[src/rtl/led_seq_ctrl_if.sv]
// Control/status bundle between the sequencer and whoever drives it.
// master = the controlling side, slave = led_seq_ctrl itself.
interface led_seq_ctrl_if;
    logic       en;
    logic       sync_clr;
    logic [1:0] mode;
    logic [2:0] sel;
    logic       step_pulse;

    modport master (
        output en,
        output sync_clr,
        output mode,
        input  sel,
        input  step_pulse
    );

    modport slave (
        input  en,
        input  sync_clr,
        input  mode,
        output sel,
        output step_pulse
    );
endinterface

[src/rtl/led_seq_ctrl.sv]
// Timed 3-bit index generator feeding the 3-to-8 one-hot decoder select lines.
// A prescaler produces a tick every CNT_MAX+1 enabled clocks; each tick steps sel by mode.
module led_seq_ctrl #(
    parameter int unsigned CNT_MAX = 24_999_999
) (
    input logic           sys_clk,
    input logic           sys_rst_n,
    led_seq_ctrl_if.slave bus
);

    localparam int CNT_W = (CNT_MAX > 0) ? $clog2(CNT_MAX + 1) : 1;
    localparam logic [CNT_W-1:0] CNT_TOP = CNT_W'(CNT_MAX);

    localparam logic [1:0] MODE_UP   = 2'b00;
    localparam logic [1:0] MODE_DOWN = 2'b01;
    localparam logic [1:0] MODE_PING = 2'b10;
    localparam logic [1:0] MODE_HOLD = 2'b11;

    typedef enum logic {
        DIR_UP   = 1'b0,
        DIR_DOWN = 1'b1
    } dir_e;

    logic [CNT_W-1:0] cnt_q, cnt_d;
    logic [2:0]       sel_q, sel_d;
    dir_e             dir_q, dir_d;
    logic             step_pulse_q, step_pulse_d;
    logic             tick;

    always_ff @(posedge sys_clk or negedge sys_rst_n) begin
        if (!sys_rst_n) begin
            cnt_q        <= '0;
            sel_q        <= 3'd0;
            dir_q        <= DIR_UP;
            step_pulse_q <= 1'b0;
        end else begin
            cnt_q        <= cnt_d;
            sel_q        <= sel_d;
            dir_q        <= dir_d;
            step_pulse_q <= step_pulse_d;
        end
    end

    // sync_clr outranks everything, so a tick landing on a clear is simply lost.
    always_comb begin
        cnt_d        = cnt_q;
        sel_d        = sel_q;
        dir_d        = dir_q;
        step_pulse_d = 1'b0;
        tick         = bus.en && (cnt_q == CNT_TOP);

        if (bus.sync_clr) begin
            cnt_d = '0;
            sel_d = 3'd0;
            dir_d = DIR_UP;
        end else begin
            if (bus.en) begin
                cnt_d = tick ? '0 : cnt_q + CNT_W'(1);
            end

            if (tick) begin
                case (bus.mode)
                    MODE_UP: begin
                        sel_d        = sel_q + 3'd1;
                        step_pulse_d = 1'b1;
                    end
                    MODE_DOWN: begin
                        sel_d        = sel_q - 3'd1;
                        step_pulse_d = 1'b1;
                    end
                    MODE_PING: begin
                        step_pulse_d = 1'b1;
                        // Bounce off the ends without dwelling on 7 or 0.
                        if (dir_q == DIR_UP) begin
                            if (sel_q == 3'd7) begin
                                sel_d = 3'd6;
                                dir_d = DIR_DOWN;
                            end else begin
                                sel_d = sel_q + 3'd1;
                            end
                        end else begin
                            if (sel_q == 3'd0) begin
                                sel_d = 3'd1;
                                dir_d = DIR_UP;
                            end else begin
                                sel_d = sel_q - 3'd1;
                            end
                        end
                    end
                    MODE_HOLD: begin
                        sel_d = sel_q;
                    end
                    default: begin
                        sel_d = sel_q;
                    end
                endcase
            end
        end
    end

    assign bus.sel        = sel_q;
    assign bus.step_pulse = step_pulse_q;

endmodule

[src/flat_wrapper.sv]
// flat-port wrapper written by rule: the top's interface ports become plain ports
module led_seq_ctrl_flat 
#(
    parameter int unsigned CNT_MAX = 24_999_999
)
  (sys_clk, sys_rst_n, bus_en, bus_sync_clr, bus_mode, bus_sel, bus_step_pulse);
  led_seq_ctrl_if bus_i ();
  input logic sys_clk;
  input logic sys_rst_n;
  input wire logic [$bits(bus_i.en)-1:0] bus_en;
  input wire logic [$bits(bus_i.sync_clr)-1:0] bus_sync_clr;
  input wire logic [$bits(bus_i.mode)-1:0] bus_mode;
  output wire logic [$bits(bus_i.sel)-1:0] bus_sel;
  output wire logic [$bits(bus_i.step_pulse)-1:0] bus_step_pulse;
  assign bus_i.en = bus_en;
  assign bus_i.sync_clr = bus_sync_clr;
  assign bus_i.mode = bus_mode;
  assign bus_sel = bus_i.sel;
  assign bus_step_pulse = bus_i.step_pulse;
  led_seq_ctrl #(.CNT_MAX(CNT_MAX)) u_core (.sys_clk(sys_clk), .sys_rst_n(sys_rst_n), .bus(bus_i));
endmodule
[config.mk]
export PLATFORM = asap7
export DESIGN_NAME = led_seq_ctrl_flat
export DESIGN_NICKNAME = d
export VERILOG_FILES = /design/src/rtl/led_seq_ctrl_if.sv /design/src/rtl/led_seq_ctrl.sv /design/src/flat_wrapper.sv
export SDC_FILE = /design/constraint.sdc
export NUM_CORES = 1
export LEC_CHECK = 0
export BUFFER_PORTS_ARGS = -buffer_cell BUFx2_ASAP7_75t_R
export CORE_MARGIN = 0.5
export CORE_UTILIZATION = 61
export CORNER = TC
export DETAILED_ROUTE_END_ITERATION = 8
export PLACE_DENSITY = 0.82
export SYNTH_ARGS = -nofsm -noshare
export SYNTH_HDL_FRONTEND = slang
export SYNTH_SLANG_ARGS = --single-unit
export TNS_END_PERCENT = 10
[constraint.sdc]
# times in ps, capacitances in fF
create_clock -name sys_clk -period 430 [get_ports sys_clk]
set_clock_uncertainty 15 [all_clocks]
set_input_delay 86 -clock sys_clk [delete_from_list [all_inputs] [get_ports sys_clk]]
set_output_delay 86 -clock sys_clk [all_outputs]
set_load 3 [all_outputs]
After elaboration in Yosys (flattened, before gate mapping). Index checks and enable logic that the tools add are counted.

Register bits after elaboration: 30. Input bits: 6. Output and inout bits: 4. Word-level logic and storage cells: 40.

Add/subtract/negate cells: 3. Equality and inequality tests: 6. Muxes and demuxes: 18. Reductions and logical operators: 9.

Operator list (count): 25-bit two-way mux (3); 25-bit by 1-bit adder with 25-bit output, second input constant (1); 25-bit equality test, second input constant (1); 3-bit two-way mux (5); 1-bit two-way mux (9); 3-bit case mux with 3 select lines (1); 2-bit nonzero test (3); 2-bit equality test, second input constant (2); 2-bit AND reduction (2); 3-bit by 1-bit adder with 3-bit output, second input constant (1); 3-bit equality test, second input constant (1); 3-bit logical NOT (1); 3-bit OR reduction (1); 3-bit by 1-bit subtractor with 3-bit output, second input constant (1); 2-bit by 1-bit equality test with 1-bit output, second input constant (1); 2-bit logical NOT (1); 2-bit != test, second input constant (1); 1-bit logical AND (1).

Depth between registers and ports, before layout. Gate-level depths: netlist of the first run.

Word-level depth: 6. Mapped depth: 7. Depth with buffers taken out: 5.

Least setup slack after synthesis of the first run. OpenSTA, ideal clock, no wires.

Kind: input-to-reg. From: in bus_sync_clr. To: reg u_core.cnt_q[16]. Library setup time: 19.9 ps. Arrival time: 311.7 ps. Required time: 395.1 ps. Slack: 83.4 ps. Stages on the path: 7. Path buffers: 2. Cells stage by stage: BUFx2 NOR2x1 OR5x1 BUFx6f OR4x1 NAND2x1 AND3x2.

Cells in the longest elaborated chain, start to end: 1. Elaborated cells between the ends (all ways): 2. Those cells by class: mux: 1; reduce/logical: 1.

RTL lines: from (decl) (RTL line flat_wrapper.sv:11) `input wire logic [$bits(bus_i.sync_clr)-1:0] bus_sync_clr;`; 25-bit two-way mux / 2-bit nonzero test (equally long branches); to (signal assigned) (RTL line led_seq_ctrl.sv:37) `cnt_q <= cnt_d;`; to (decl) (RTL line led_seq_ctrl.sv:24) `logic [CNT_W-1:0] cnt_q, cnt_d;`.

Several ways; a longest one is shown, not always the timed one. A chain may end at the register's enable or synchronous reset.

Final worst setup path of the first run.
From: reg u_core.cnt_q[3]. To: reg u_core.cnt_q[20].

Cells in the longest elaborated chain, start to end: 5. Elaborated cells between the ends (all ways): 6. Those cells by class: add/sub: 1; eq/ne: 1; mux: 3; reduce/logical: 1.

RTL lines: branches (longest 2 deep; another with 25-bit by 1-bit adder with 25-bit output); 25-bit two-way mux * (RTL line led_seq_ctrl.sv:58) `cnt_d = tick ? '0 : cnt_q + CNT_W'(1);`; 25-bit two-way mux * (RTL line led_seq_ctrl.sv:57) `if (bus.en) begin`; 25-bit two-way mux * (RTL line led_seq_ctrl.sv:52) `if (bus.sync_clr) begin`.

Every way passes the cells marked *. The select of a mux whose other input is x is not followed.

==> summary.md, run 1 <==
| Metric | Value |
|---|---|
| Synth area leaders | `DFFASRHQNx1, OR4x1, NAND2x1` |
| Number of global-route vias before repair | `1766` |
| Syn Area/Cell | `0.1412 um^2` |
| Synthesized area | `26.83 um^2` |
| Slew Limit Fails | `0` |
| Congestion Overflow GR | `0` |
| Reg2reg setup slack | `50 ps` |
| Final nets | `236` |
| Most used cell, CP | `OR5x1` |
| Warnings from Yosys | `1` |
| H-tree lvl count | `2` |
| Seq pwr share | `0.401` |
| Total wire length | `456 um` |
| Crit path buffers/inverters | `0` |
| Crit path time final | `380.2 ps` |
| Rel. slew slack | `0.6052` |
| Die X | `7.631 um` |
| Reg-to-Reg End | `u_core.cnt_q[20]` |
| CTS tree | `done` |
| Final setup vio count | `0` |
| Adder-cell share of the synthesized area | `0` |
| Mapped Cells | `190` |
| Worst VDD drop | `1.183 mV` |
| Largest net degree at the start of global routing | `31` |
| Die area | `58.23 um^2` |
| GPL Wtd Cong | `0.5519` |
| Hpwl dp | `340.7 um` |
| Yosys reg bits | `30` |
| Actual slew at the worst max-slew pin | `126.3 ps` |
| Largest family of logic cells by synthesized area | `simple AND/OR/NAND/NOR gates` |
| Clock transition at path regs | `28 ps` |
| Lkg Pwr | `21.29 nW` |
| Via Count | `1916` |
| Area growth, synth to finish | `13.86%` |
| Synth area leader | `DFFASRHQNx1` |
| Postcts setup bufs | `0` |
| Worst Setup SP | `u_core.cnt_q[3]` |
| Worst path max stage delay | `93 ps` |
| XOR/XNOR share of the synthesized area | `0.07174` |
| GR Util All Layers | `0.1059` |
| Placeable Area | `42.69 um^2` |
| P_int | `0.00007984 W` |
| Die H | `7.631 um` |
| Worst-path cell chain | `OR5x1 -> OR5x1 -> OR4x1 -> XOR2x2 -> AND2x2` |
| Post-DR wirelength/cell | `1.634 um` |
| Unique masters post-synth | `25` |
| Compound-Gate Fraction of Synth Area | `0.1147` |
| Cell row count | `24` |
| Final non-filler cell total | `279` |
| Routed Antenna Nets | `0` |
| Hold-fix buffers, CTS | `0` |
| Top delay family on crit path | `simple AND/OR/NAND/NOR gates` |
| Crit-path slowest cell | `OR5x1` |
| F_max | `2.631 GHz` |
| Final cycle utilization of the critical path | `0.8841` |
| First-pass GRT wire length | `767 um` |
| # IOs | `10` |
| Top cell type's share of synthesized area | `0.4239` |
| Worst setup endpoint | `u_core.cnt_q[20]` |
| Status | `finished clean` |
| Share of cells above drive strength 1 | `0.2511` |
| Setup CP Type | `register to register` |
| Antenna diode count | `0` |
| Setup_tns | `0 ps` |
| Most frequent cells in the layout | `DFFASRHQNx1, TIEHIx1, OR4x1, NAND2x1` |
| CTS resizes | `0` |
| Sequential area share after synthesis | `0.4239` |
| Power per cell area | `3769 mW/mm^2` |
| Critical path depth | `5` |
| Simple-gate portion of the synthesized area | `0.3446` |
| Clock share of power | `0.508` |
| Iteration count of the initial detailed-routing pass | `3` |
| Switching share of power | `0.3063` |
| Hold Crit Class | `primary input to register` |
| DR DRC count | `0` |
| RSZ-0062 raised after global routing | `no` |
| Placed Cells | `271` |
| Detailed router's first-iteration violation count | `36` |
| Worst setup EP type | `register` |
| Port bufs | `9` |
| Initial Util | `0.6284` |
| Net Switching | `0.00003526 W` |
| CTS Root Buffer Type | `BUFx2` |
| Crit-path max FO | `14` |
| Max-cap violations | `0` |
| Worst Setup Start Kind | `register` |
| Clk buf depth | `2` |
| Fillers | `248` |
| Number of cells on the worst reg-to-reg path | `5` |
| Comb pwr share | `0.092` |
| Clock buffer count from CTS | `5` |
| Worst-skew pair later-pin latency | `50 ps` |
| Clock Sinks | `30` |
| Critical Path RT | `448 ps` |
| Vias per cell | `6.867` |
| Reg2reg start | `u_core.cnt_q[3]` |
| WP data arrival | `399 ps` |
| Final Hold Viols | `0` |
cell families (layout without fill, tap and decap cells):
kind of cell	count (synthesis)	in the layout
other	1	30
and+or+nand+nor	98	98
buffers and inverters	21	33
xor gates and xnor gates	12	12
DFF	30	30
AOI/OAI and AO/OA	28	28
state kept, by name (all words and copies together), names as in the netlist:
name / cells
u_core.bus.sel: 3
u_core.dir_q: 1
u_core.bus.step_pulse: 1
u_core.cnt_q: 25
per-layer routing:
metal	GRT usage	up-vias	wire length, um	part of all wire
M4	0.02952	13	43	0.094
M7	0	-	0	0
M6	0	0	0	0
M2	0.2478	1050	163	0.36
M5	0.03175	0	9	0.020
M1	-	732	-	-
M3	0.2099	121	239	0.52
how the worst min path moves through the flow:
stage	from	cells past startpoint	slack, ps	end
after floorplan	sys_rst_n	0	50	u_core.bus.sel[0]
after global placement	u_core.cnt_q[14]	2	60	u_core.cnt_q[14]
after detailed placement	u_core.cnt_q[14]	2	60	u_core.cnt_q[14]
after CTS	bus_sync_clr	2	36	u_core.bus.sel[2]
after global routing	bus_sync_clr	2	31	u_core.bus.sel[2]
final	bus_sync_clr	2	37	u_core.bus.sel[2]
synth_stat cells (all sizes together):
| master | number |
|---|---|
| OAI21 | 6 |
| OA21 | 7 |
| AOI21 | 2 |
| AOI211 | 1 |
| AOI22 | 1 |
| OR3 | 15 |
| OR5 | 10 |
| BUF | 6 |
| OR2 | 4 |
| AND3 | 13 |
| TIEHI | 1 |
| XOR2 | 6 |
| AND2 | 12 |
| NAND3 | 1 |
| NOR2 | 7 |
| AO32 | 1 |
| INV | 15 |
| OA211 | 4 |
| NAND2 | 16 |
| OR4 | 20 |
| DFFASRHQN | 30 |
| AO21 | 6 |
| XNOR2 | 6 |
metrics by stage:
step	utilization	worst slack, ps	hold slack [ps]	power (W)	cell area (um^2)
after floorplan	-	83.41	49.84	0.00005483	28.10
after global placement	0.6964	59.19	59.63	0.00005794	29.73
after detailed placement	0.6964	56.03	59.95	0.00005811	29.73
after CTS	0.7155	50.75	35.62	0.0001153	30.55
after global routing	0.7155	41.87	31.25	0.0001190	30.55
final	0.7155	49.84	37.07	0.0001151	30.55
power by group through the flow:
stage,sequential (W),clock [W],combinational [W]
2_1_floorplan,0.0000476,0,0.00000723
3_3_place_gp,0.0000477,0,0.0000103
3_5_place_dp,0.0000477,0,0.0000104
4_1_cts,0.0000461,0.0000587,0.0000105
5_1_grt,0.0000461,0.0000616,0.0000113
6_report,0.0000461,0.0000584,0.0000106
area by class of cell:
type	count	area [um^2]	area share
clock buffer	8	0.8165	0.02673
inverter	15	0.6561	0.02148
multi-input combinational	138	14.24	0.4663
sequential	30	11.37	0.3723
tap	48	1.400	0.04582
tie	30	1.312	0.04296
timing repair buffer	10	0.7436	0.02434
Power figures use the tool's default switching activity.
==> run 2, diff against run 1 <==
- CORE_UTILIZATION: 61 -> 38
- PLACE_DENSITY: 0.82 -> 0.57
==> summary.md, run 2 (synthesis results as in run 1) <==
| Metric | Value |
|---|---|
| CTS tree | `done` |
| Clock Sinks | `30` |
| Total wire length | `473 um` |
| WP data arrival | `400 ps` |
| Clock buffer count from CTS | `5` |
| Status | `finished clean` |
| Reg2reg start | `u_core.cnt_q[3]` |
| Worst VDD drop | `1.655 mV` |
| Lkg Pwr | `21.39 nW` |
| Slew Limit Fails | `0` |
| Placed Area | `30.08 um^2` |
| Setup CP Type | `register to register` |
| Rel. slew slack | `0.5833` |
| # IOs | `10` |
| GR Util All Layers | `0.07097` |
| Share of cells above drive strength 1 | `0.2511` |
| Hold-fix buffers, CTS | `0` |
| Largest register FFs | `25` |
| Worst-path cell chain | `OR5x1 -> OR5x1 -> OR4x1 -> XOR2x2 -> AND2x2` |
| Crit path buffers/inverters | `0` |
| M4 routed WL | `24 um` |
| Actual slew at the worst max-slew pin | `133.4 ps` |
| Die area | `88.40 um^2` |
| Final nets | `236` |
| First-pass GRT wire length | `786 um` |
| Setup_tns | `0 ps` |
| Clk buf depth | `2` |
| GPL Wtd Cong | `0.5197` |
| Worst-skew pair later-pin latency | `50 ps` |
| Initial Util | `0.3983` |
| Fillers | `382` |
| Antenna diode count | `0` |
| Design area | `30.97 um^2` |
| Die X | `9.402 um` |
| M2 wire length | `212 um` |
| Hold Path Stages | `2` |
| Post-DR wirelength/cell | `1.625 um` |
| Worst path max stage delay | `93 ps` |
| Design Power | `0.0001189 W` |
| Cell row count | `30` |
| Congestion Overflow GR | `0` |
| Hpwl dp | `339.4 um` |
| Crit-path slowest cell | `OR5x1` |
| Hold Crit Class | `primary input to register` |
| Number of global-route vias before repair | `1712` |
| Final non-filler cell total | `291` |
| Placed Cells | `283` |
| Worst Setup Start Kind | `register` |
| Worst setup EP type | `register` |
| RSZ-0062 raised after global routing | `no` |
| Largest net degree at the start of global routing | `31` |
| Final Hold Viols | `0` |
| M3 routed WL | `227 um` |
| Vias per cell | `6.519` |
| Final setup vio count | `0` |
| Crit path time final | `383.3 ps` |
| Number of cells on the worst reg-to-reg path | `5` |
| Port bufs | `9` |
| Largest reg by FF count | `u_core.cnt_q` |
| Reg-to-Reg End | `u_core.cnt_q[20]` |
| Final cycle utilization of the critical path | `0.8915` |
| Die H | `9.402 um` |
| Detailed router's first-iteration violation count | `56` |
| WHS Endpoint | `u_core.bus.sel[2]` |
| Most used cell, CP | `OR5x1` |
| Crit-path max FO | `14` |
| CTS resizes | `0` |
| Via Count | `1897` |
| Max-cap violations | `0` |
| Routed Antenna Nets | `0` |
| F_max | `2.609 GHz` |
| H-tree lvl count | `2` |
| Critical Path RT | `447 ps` |
| Postcts setup bufs | `0` |
| Placeable Area | `67.36 um^2` |
| Clock transition at path regs | `29 ps` |
| Most frequent cells in the layout | `DFFASRHQNx1, TIEHIx1, OR4x1, NAND2x1` |
| Power per cell area | `3841 mW/mm^2` |
| CTS Root Buffer Type | `BUFx2` |
| DR DRC count | `0` |
| Top delay family on crit path | `simple AND/OR/NAND/NOR gates` |
| Area growth, synth to finish | `15.44%` |
| Iteration count of the initial detailed-routing pass | `3` |
| Reg2reg setup slack | `47 ps` |
| HP Start | `bus_sync_clr` |
-- run 2: cell count changes in the layout (fill, tap and decap cells not counted) --
cell / delta
BUFx8: +2
BUFx2: -1
BUFx10: -1
-- run 2: how the worst max path moves through the flow --
stage | end | slack, ps | start | cells past startpoint
finish | u_core.cnt_q[20] | 47 | u_core.cnt_q[3] | 5
global route | u_core.cnt_q[20] | 39 | u_core.cnt_q[3] | 5
CTS | u_core.cnt_q[20] | 48 | u_core.cnt_q[3] | 5
detailed placement | u_core.cnt_q[20] | 53 | bus_sync_clr | 6
global placement | u_core.cnt_q[20] | 58 | bus_sync_clr | 6
floorplan | u_core.cnt_q[16] | 83 | bus_sync_clr | 7
-- run 2: power by group --
group / leakage [nW] / internal, W / total (W) / switching [W]
combinational: 16.1 / 0.00000305 / 0.0000106 / 0.00000753
clock: 1.06 / 0.0000350 / 0.0000623 / 0.0000273
sequential: 4.23 / 0.0000453 / 0.0000461 / 0.000000752
total: 21.4 / 0.0000834 / 0.000119 / 0.0000355
-- run 2: routing by layer --
metal,global-route usage,part of all wire,up-vias
M7,0,0,-
M1,-,-,732
M3,0.1335,0.48,69
M6,0,0,0
M4,0.01914,0.051,13
M5,0.01798,0.019,0
M2,0.1767,0.45,1083
-- run 2: layout make-up --
cell class / instances / area [um^2] / share of cell area
timing repair buffer: 10 / 0.7436 / 0.02401
tie: 30 / 1.312 / 0.04237
multi-input combinational: 138 / 14.24 / 0.4600
tap: 60 / 1.750 / 0.05650
inverter: 15 / 0.6561 / 0.02119
clock buffer: 8 / 0.8894 / 0.02872
sequential: 30 / 11.37 / 0.3672
-- run 2: metrics by stage --
step                hold WS, ps  utilization  worst slack [ps]
floorplan                 49.84            -             83.41
CTS                       36.19       0.4597             48.35
finish                    37.20       0.4597             46.65
detailed placement        60.25       0.4465             53.36
global placement          60.62       0.4465             58.04
global route              34.32       0.4597             39.38
==> run 3, diff against run 2 <==
--- a/config.mk
+++ b/config.mk
@@ -10,4 +10,5 @@
 export CORE_UTILIZATION = 38
 export CORNER = TC
+export CTS_BUF_LIST = BUFx4_ASAP7_75t_R
 export DETAILED_ROUTE_END_ITERATION = 8
 export PLACE_DENSITY = 0.57
--- a/constraint.sdc
+++ b/constraint.sdc
@@ -4,3 +4,3 @@
 set_input_delay 86 -clock sys_clk [delete_from_list [all_inputs] [get_ports sys_clk]]
 set_output_delay 86 -clock sys_clk [all_outputs]
-set_load 3 [all_outputs]
+set_load 5 [all_outputs]
==> summary.md, run 3 (synthesis results as in run 1) <==
| Metric | Value |
|---|---|
| CTS Root Buffer Type | `BUFx4` |
| Critical Path RT | `451 ps` |
| Initial Util | `0.3983` |
| Die X | `9.402 um` |
| WP data arrival | `403 ps` |
| Vias per cell | `6.533` |
| H-tree lvl count | `2` |
| Top delay family on crit path | `simple AND/OR/NAND/NOR gates` |
| Worst path max stage delay | `93 ps` |
| Clock transition at path regs | `20 ps` |
| Slew Limit Fails | `0` |
| Largest net degree at the start of global routing | `31` |
| Setup_tns | `0 ps` |
| Reg2reg start | `u_core.cnt_q[3]` |
| Design area | `30.76 um^2` |
| Port bufs | `9` |
| Final Hold Viols | `0` |
| Rel. slew slack | `0.5839` |
| Clk buf depth | `2` |
| Clock Sinks | `30` |
| # IOs | `10` |
| Placed Cells | `283` |
| Power per cell area | `3514 mW/mm^2` |
| Number of cells on the worst reg-to-reg path | `5` |
| First-pass GRT wire length | `788 um` |
| Postcts setup bufs | `0` |
| Crit path buffers/inverters | `0` |
| Design Power | `0.0001081 W` |
| Crit-path max FO | `14` |
| Reg-to-Reg End | `u_core.cnt_q[20]` |
| Status | `finished clean` |
| Crit path time final | `381.3 ps` |
| GR Util All Layers | `0.07146` |
| F_max | `2.623 GHz` |
| Congestion Overflow GR | `0` |
| Area growth, synth to finish | `14.67%` |
| Placeable Area | `67.36 um^2` |
| Detailed router's first-iteration violation count | `57` |
| HP Start | `bus_sync_clr` |
| Worst Setup SP | `u_core.cnt_q[3]` |
| Final nets | `236` |
| Largest register FFs | `25` |
| RSZ-0062 raised after global routing | `no` |
| Via Count | `1901` |
| Final setup vio count | `0` |
| WHS Endpoint | `u_core.bus.sel[2]` |
| Reg2reg setup slack | `49 ps` |
| Worst Setup Start Kind | `register` |
| Final cycle utilization of the critical path | `0.8866` |
| Max-cap violations | `0` |
| Number of global-route vias before repair | `1713` |
| Worst setup EP type | `register` |
| Post-DR wirelength/cell | `1.646 um` |
| CTS tree | `done` |
| Cell row count | `30` |
| CTS resizes | `0` |
| Antenna diode count | `0` |
| Share of cells above drive strength 1 | `0.2511` |
| Iteration count of the initial detailed-routing pass | `2` |
| Clock buffer count from CTS | `5` |
| Lkg Pwr | `21.08 nW` |
| Most used cell, CP | `OR5x1` |
| Hpwl dp | `339.4 um` |
| Hold Crit Class | `primary input to register` |
| Hold-fix buffers, CTS | `0` |
| Largest reg by FF count | `u_core.cnt_q` |
| Worst-path cell chain | `OR5x1 -> OR5x1 -> OR4x1 -> XOR2x2 -> AND2x2` |
| DR DRC count | `0` |
| Actual slew at the worst max-slew pin | `133.2 ps` |
| Worst-skew pair later-pin latency | `54 ps` |
| Total wire length | `479 um` |
| Worst VDD drop | `1.224 mV` |
| Crit-path slowest cell | `OR5x1` |
| Die H | `9.402 um` |
| Placed Area | `30.08 um^2` |
| Most frequent cells in the layout | `DFFASRHQNx1, TIEHIx1, OR4x1, NAND2x1` |
| Routed Antenna Nets | `0` |
| Final non-filler cell total | `291` |
| Die area | `88.40 um^2` |
| Hold Path Stages | `2` |
| GPL Wtd Cong | `0.5197` |
| Post-layout util | `0.4567` |
| Setup CP Type | `register to register` |
run 3: final cells by class:
class                      instances  area (um^2)
inverter                          15       0.6561
fill                             388        36.60
multi-input combinational        138        14.24
timing repair buffer              10       0.7436
tap                               60        1.750
sequential                        30        11.37
clock inverter                     3       0.1750
clock buffer                       5       0.5103
tie                               30        1.312
run 3: worst max path at each step:
stage / slack, ps / depth (start not counted) / endpoint
after floorplan: 83 / 7 / u_core.cnt_q[16]
after global placement: 58 / 6 / u_core.cnt_q[20]
after detailed placement: 53 / 6 / u_core.cnt_q[20]
after CTS: 51 / 5 / u_core.cnt_q[20]
after global routing: 43 / 5 / u_core.cnt_q[20]
final: 49 / 5 / u_core.cnt_q[20]
run 3: worst reg2reg max path, stage delays in order, from the launching register on:
cell and delay (ps):
DFFASRHQNx1 77, OR5x1 69, OR5x1 94, OR4x1 56
XOR2x2 35, AND2x2 19
run 3: per-layer routing:
layer	share of wire	up-vias	wire, um	GRT usage
M2	0.45	1080	214	0.1767
M6	0	0	0	0
M4	0.052	14	25	0.01914
M7	0	-	0	0
M5	0.021	0	10	0.02089
M3	0.48	75	228	0.1335
M1	-	732	-	-
run 3: report_power, final:
| part | switching, W | internal (W) | total [W] |
|---|---|---|---|
| registers | 0.000000754 | 0.0000455 | 0.0000463 |
| logic | 0.00000753 | 0.00000305 | 0.0000106 |
| clock network | 0.0000285 | 0.0000227 | 0.0000512 |
| total | 0.0000368 | 0.0000713 | 0.000108 |
run 3: through the flow:
| stage | hold slack (ps) | setup slack, ps |
|---|---|---|
| after floorplan | 49.84 | 83.41 |
| after detailed placement | 60.25 | 53.36 |
| after CTS | 34.65 | 51.47 |
| after global routing | 34.37 | 42.91 |
| after global placement | 60.62 | 58.04 |
| final | 35.54 | 48.74 |
